===== config.mk =====
export PLATFORM = asap7
export DESIGN_NAME = writeback
export DESIGN_NICKNAME = d
export VERILOG_FILES = /design/src/rtl/writeback_pkg.sv /design/src/rtl/writeback_regfile_2r1w.sv /design/src/rtl/writeback.sv
export SDC_FILE = /design/constraint.sdc
export NUM_CORES = 2
export LEC_CHECK = 0
export ABC_AREA = 1
export BUFFER_PORTS_ARGS = -buffer_cell BUFx4_ASAP7_75t_R
export CELL_PAD_IN_SITES_DETAIL_PLACEMENT = 1
export CELL_PAD_IN_SITES_GLOBAL_PLACEMENT = 2
export CORE_MARGIN = 2
export CORE_UTILIZATION = 30
export CORNER = WC
export DETAILED_ROUTE_END_ITERATION = 7
export PLACE_DENSITY = 0.73
export SETUP_SLACK_MARGIN = 10.0
export SLEW_MARGIN = 40
export SYNTH_ARGS = -nofsm -noshare
export SYNTH_HDL_FRONTEND = slang
export SYNTH_SLANG_ARGS = --single-unit

===== constraint.sdc =====
# times in ps, capacitances in fF
create_clock -name clk -period 5560 [get_ports clk]
set_input_delay 834 -clock clk [delete_from_list [all_inputs] [get_ports clk]]
set_output_delay 834 -clock clk [all_outputs]
set_load 1 [all_outputs]

===== src/rtl/writeback_pkg.sv =====
// Shared widths and types for the add datapath's write-back stage and its neighbours.
package writeback_pkg;

  localparam int unsigned DATA_W = 32;
  localparam int unsigned ADDR_W = 5;
  localparam int unsigned NREGS  = 2 ** ADDR_W;

  localparam logic [ADDR_W-1:0] REG_ZERO = '0;

  typedef struct packed {
    logic [ADDR_W-1:0] dest;
    logic [DATA_W-1:0] data;
  } wb_entry_t;

endpackage


===== src/rtl/writeback_regfile_2r1w.sv =====
// Register file: NREGS x DATA_W, two combinational reads, one synchronous write, r0 reads 0.
module regfile_2r1w
  import writeback_pkg::*;
(
  input  logic              clk,
  input  logic              rst,
  input  logic              we_i,
  input  logic [ADDR_W-1:0] waddr_i,
  input  logic [DATA_W-1:0] wdata_i,
  input  logic [ADDR_W-1:0] raddr_1_i,
  input  logic [ADDR_W-1:0] raddr_2_i,
  output logic [DATA_W-1:0] rdata_1_o,
  output logic [DATA_W-1:0] rdata_2_o
);

  logic [DATA_W-1:0] regs_q [NREGS];

  always_ff @(posedge clk or posedge rst) begin
    if (rst) begin
      for (int unsigned i = 0; i < NREGS; i++) begin
        regs_q[i] <= '0;
      end
    end else if (we_i && (waddr_i != REG_ZERO)) begin
      regs_q[waddr_i] <= wdata_i;
    end
  end

  always_comb begin
    rdata_1_o = (raddr_1_i == REG_ZERO) ? '0 : regs_q[raddr_1_i];
    rdata_2_o = (raddr_2_i == REG_ZERO) ? '0 : regs_q[raddr_2_i];
  end

endmodule


===== src/rtl/writeback.sv =====
// Write-back stage: single pending slot between execute and the register file,
// with bypass from the slot onto both decode read ports.
module writeback
  import writeback_pkg::*;
(
  input  logic              clk,
  input  logic              rst,
  input  logic              wb_valid,
  output logic              wb_ready,
  input  logic [ADDR_W-1:0] wb_dest,
  input  logic [DATA_W-1:0] wb_data,
  input  logic              commit_en,
  input  logic [ADDR_W-1:0] rd_addr_1,
  input  logic [ADDR_W-1:0] rd_addr_2,
  output logic [DATA_W-1:0] rd_data_1,
  output logic [DATA_W-1:0] rd_data_2,
  output logic [31:0]       retire_count,
  output logic [ADDR_W-1:0] last_dest,
  output logic [DATA_W-1:0] last_data
);

  logic              p_valid_q;
  wb_entry_t         pend_q;
  logic [31:0]       retire_q;
  wb_entry_t         last_q;
  logic              commit;
  logic              xfer;
  logic [DATA_W-1:0] rf_rdata_1;
  logic [DATA_W-1:0] rf_rdata_2;

  assign wb_ready = !p_valid_q || commit_en;
  assign commit   = p_valid_q && commit_en;
  assign xfer     = wb_valid && wb_ready;

  always_ff @(posedge clk or posedge rst) begin
    if (rst) begin
      p_valid_q <= 1'b0;
      pend_q    <= '0;
      retire_q  <= '0;
      last_q    <= '0;
    end else begin
      if (commit) begin
        retire_q <= retire_q + 32'd1;
        last_q   <= pend_q;
      end
      // A same-cycle transfer refills the slot the committing entry just vacated.
      if (xfer) begin
        p_valid_q   <= 1'b1;
        pend_q.dest <= wb_dest;
        pend_q.data <= wb_data;
      end else if (commit) begin
        p_valid_q <= 1'b0;
      end
    end
  end

  regfile_2r1w u_regfile (
    .clk       (clk),
    .rst       (rst),
    .we_i      (commit),
    .waddr_i   (pend_q.dest),
    .wdata_i   (pend_q.data),
    .raddr_1_i (rd_addr_1),
    .raddr_2_i (rd_addr_2),
    .rdata_1_o (rf_rdata_1),
    .rdata_2_o (rf_rdata_2)
  );

  always_comb begin
    rd_data_1 = rf_rdata_1;
    rd_data_2 = rf_rdata_2;
    if (rd_addr_1 == REG_ZERO) begin
      rd_data_1 = '0;
    end else if (p_valid_q && (pend_q.dest == rd_addr_1)) begin
      rd_data_1 = pend_q.data;
    end
    if (rd_addr_2 == REG_ZERO) begin
      rd_data_2 = '0;
    end else if (p_valid_q && (pend_q.dest == rd_addr_2)) begin
      rd_data_2 = pend_q.data;
    end
  end

  assign retire_count = retire_q;
  assign last_dest    = last_q.dest;
  assign last_data    = last_q.data;

endmodule


==> reports/metrics.cfg <==
[die]
start_util_pct=30.2
core_area_um2=3680
io_pins=185
dieHeight_um=64.9
die_x_um=64.9
rows=224
dieArea_um2=4210

[sta]
worst_slack_ps=2946
fmax_mhz=383
relSlewSlack_pct=37.6
max_slew.worst_pin.slew_ps=200
fin_worst_skew_ps=15.4
setup_viol=0
period_share_pct=47.0
period_minus_slack_ps=2614
final_hold_viol_count=0
fin_tns_setup_ps=0
rsz0062_at_grt=false
slew_viol_final=0

[cts]
cts_sinks=1099
clk_latency_ps=143
htreeDepth=3
cts_max_path_buffers=3
path_clk_slew_ps=21
cts_root_buffer=BUFx16f
tritoncts=built
cts_made_buffers=70
cts_setup_buffers=0
cts_resized=0
cts_hold_buffers=0

[worst_setup_path]
crit_required_ps=4726
crit_type=in -> out
arrival_ps=1780
timing.rr.start=pend_q[33]
r2r_end=u_regfile.regs_q[494]
worst_r2r_path_depth=8
worst-path-max-fanout=48
start_kind=primary input
cp-end-kind=primary output
r2r_setup_slack_ps=4821

[drt]
wl_um=38000
drc=0
ant_nets=0
vias=85500
firstDrtPassIters=5
detail_route.wl_per_cell_um=3.75
viasPerCell=8.46
drtIter0Drc=1556

[logic_synthesis]
yosysWarnings=1
ys_seq_elements=1099
syn_avg_cell_area_um2=0.135
synthCells=8236
synth-seq-area-share_pct=37.5
netlist_area_um2=1110
synth_cell_types=33

[place]
dp.cells=9875
gp_congestion=0.568
place_area_um2=1210
preCtsSetupSlack_ps=2984
hpwlAfterDp_um=25800
numPortBuffers=184

[layout]
final_util_pct=34.6
antenna_cells=0
syn_to_final_growth_pct=14.3
drive_above_1_share_pct=19.7
final_common_cell=NOR2x1
final_area_um2=1270
nets=9435
final_cell_mix=NOR2x1, DFFASRHQNx1, TIEHIx1
finalNonFillerCells=10100

[power]
switchingPower_uw=284
power.share.clock_pct=23.1
p_seq_share_pct=41.4
sw_frac_of_total_pct=33.8
p_int_uw=542
p_leak_nw=13200
combPwrFrac_pct=35.5
ir_worst_vdd_mv=0.302
power.density_nw_per_um2=660

[grt]
grt_overflow_total=0
grt_pass1_wl_um=53000
grt_pass1_vias=74900
grt_max_degree=71
track_usage_pct=10.5

[run]
max_cap_violations=0

[min_path]
hold_path_class=reg -> reg
hp-start=retire_count[7]
hold_depth=1
holdPathEnd=retire_count[7]

[run_status]
status=completed

area by class of cell:
class	count	area, µm²
Inverter	349	16.0
Clock inverter	22	2.11
Timing Repair Buffer	749	118
Tap cell	674	19.7
Sequential cell	1099	417
Multi-Input combinational cell	6016	614
Tie cell	1099	48.1
Fill cell	20100	2410
Clock buffer	107	37.4
worst max-delay path: stages:
cell	delay, ps
BUFx12	41
INVx6	91
BUFx6f	105
BUFx5	112
BUFx2	125
BUFx6f	75
BUFx16f	49
BUFx16f	44
NOR2x1	23
OAI21x1	23
NAND2x1	17
AOI21x1	21
AOI21x1	24
NAND2x1	31
AOI21x1	26
BUFx4	46
synth_stat cells:
cell type       n  area, µm²
AND2x2        467       40.9
AND2x4          4      0.583
AND3x1         95       8.31
AND3x4          2      0.408
AND4x1         12       1.22
AND4x2          1      0.117
AND5x1          2      0.233
AO21x1        927       81.1
AOI211x1      301       52.7
AOI21x1       685       79.9
BUFx12f        11       2.89
BUFx2         483       35.2
BUFx3         178       15.6
BUFx4          21       2.14
BUFx4f         15       1.75
BUFx5          23       2.68
BUFx6f         40       5.83
DFFASRHQNx1  1099        417
INVx1         340       14.9
INVx2           8      0.467
INVx3           1     0.0729
NAND2x1      1019       89.1
NAND2x2        17       2.48
NAND3x1       146       23.4
NOR2x1       1180        103
NOR2x2          2      0.292
NOR3x1          7       1.12
OA21x2        428       43.7
OAI21x1       668       77.9
OR2x2          12       1.05
OR3x1           5      0.437
TIEHIx1         1     0.0437
XOR2x2         36       5.77
how the worst max path moves through the flow:
| stage | startpoint | endpoint | slack (ps) |
|---|---|---|---|
| 2_1_floorplan | rst | last_data[0] | 2019 |
| 3_3_place_gp | rd_addr_1[0] | rd_data_1[10] | 2984 |
| 3_5_place_dp | rd_addr_1[0] | rd_data_1[10] | 2984 |
| 4_1_cts | rd_addr_1[0] | rd_data_1[10] | 2982 |
| 5_1_grt | rd_addr_1[0] | rd_data_1[10] | 2943 |
| 6_report | rd_addr_1[0] | rd_data_1[10] | 2946 |
state kept, by name (all words and copies together) (netlist names):
register / flops
last_data: 32
last_dest: 5
p_valid_q: 1
pend_q: 37
retire_count: 32
u_regfile.regs_q: 992
stage by stage:
stage / total power, mW / hold WS [ps]
after floorplan: 0.597 / 88.3
after global placement: 0.629 / 95.2
after detailed placement: 0.641 / 94.1
after CTS: 0.835 / 94.2
after global routing: 0.865 / 99.4
final: 0.839 / 92.7
routing by layer:
| layer | part of all wire (%) | track usage (%) | wire length [µm] | up-vias |
|---|---|---|---|---|
| M1 | - | - | - | 28400 |
| M2 | 37 | 24.6 | 14200 | 51500 |
| M3 | 51 | 22.5 | 19200 | 5178 |
| M4 | 9.6 | 2.13 | 3630 | 459 |
| M5 | 2.2 | 1.49 | 853 | 2 |
| M6 | 0 | 0 | 0 | 2 |
| M7 | 0.0026 | 0 | 1 | - |
power groups by stage:
stage / logic, mW / registers, mW / clock network, mW
after floorplan: 0.250 / 0.346 / 0
after global placement: 0.280 / 0.350 / 0
after detailed placement: 0.291 / 0.350 / 0
after CTS: 0.292 / 0.347 / 0.195
after global routing: 0.312 / 0.352 / 0.202
final: 0.298 / 0.347 / 0.194
logic make-up after synthesis:
logic type	count (synthesis)	synth area share [%]
other	1	0.00393
and+or+nand+nor	2971	24.5
xor gates and xnor gates	36	0.519
buffers and inverters	1120	7.33
DFF	1099	37.5
AOI/OAI and AO/OA	3009	30.1
(Power assumes the default switching activity.)
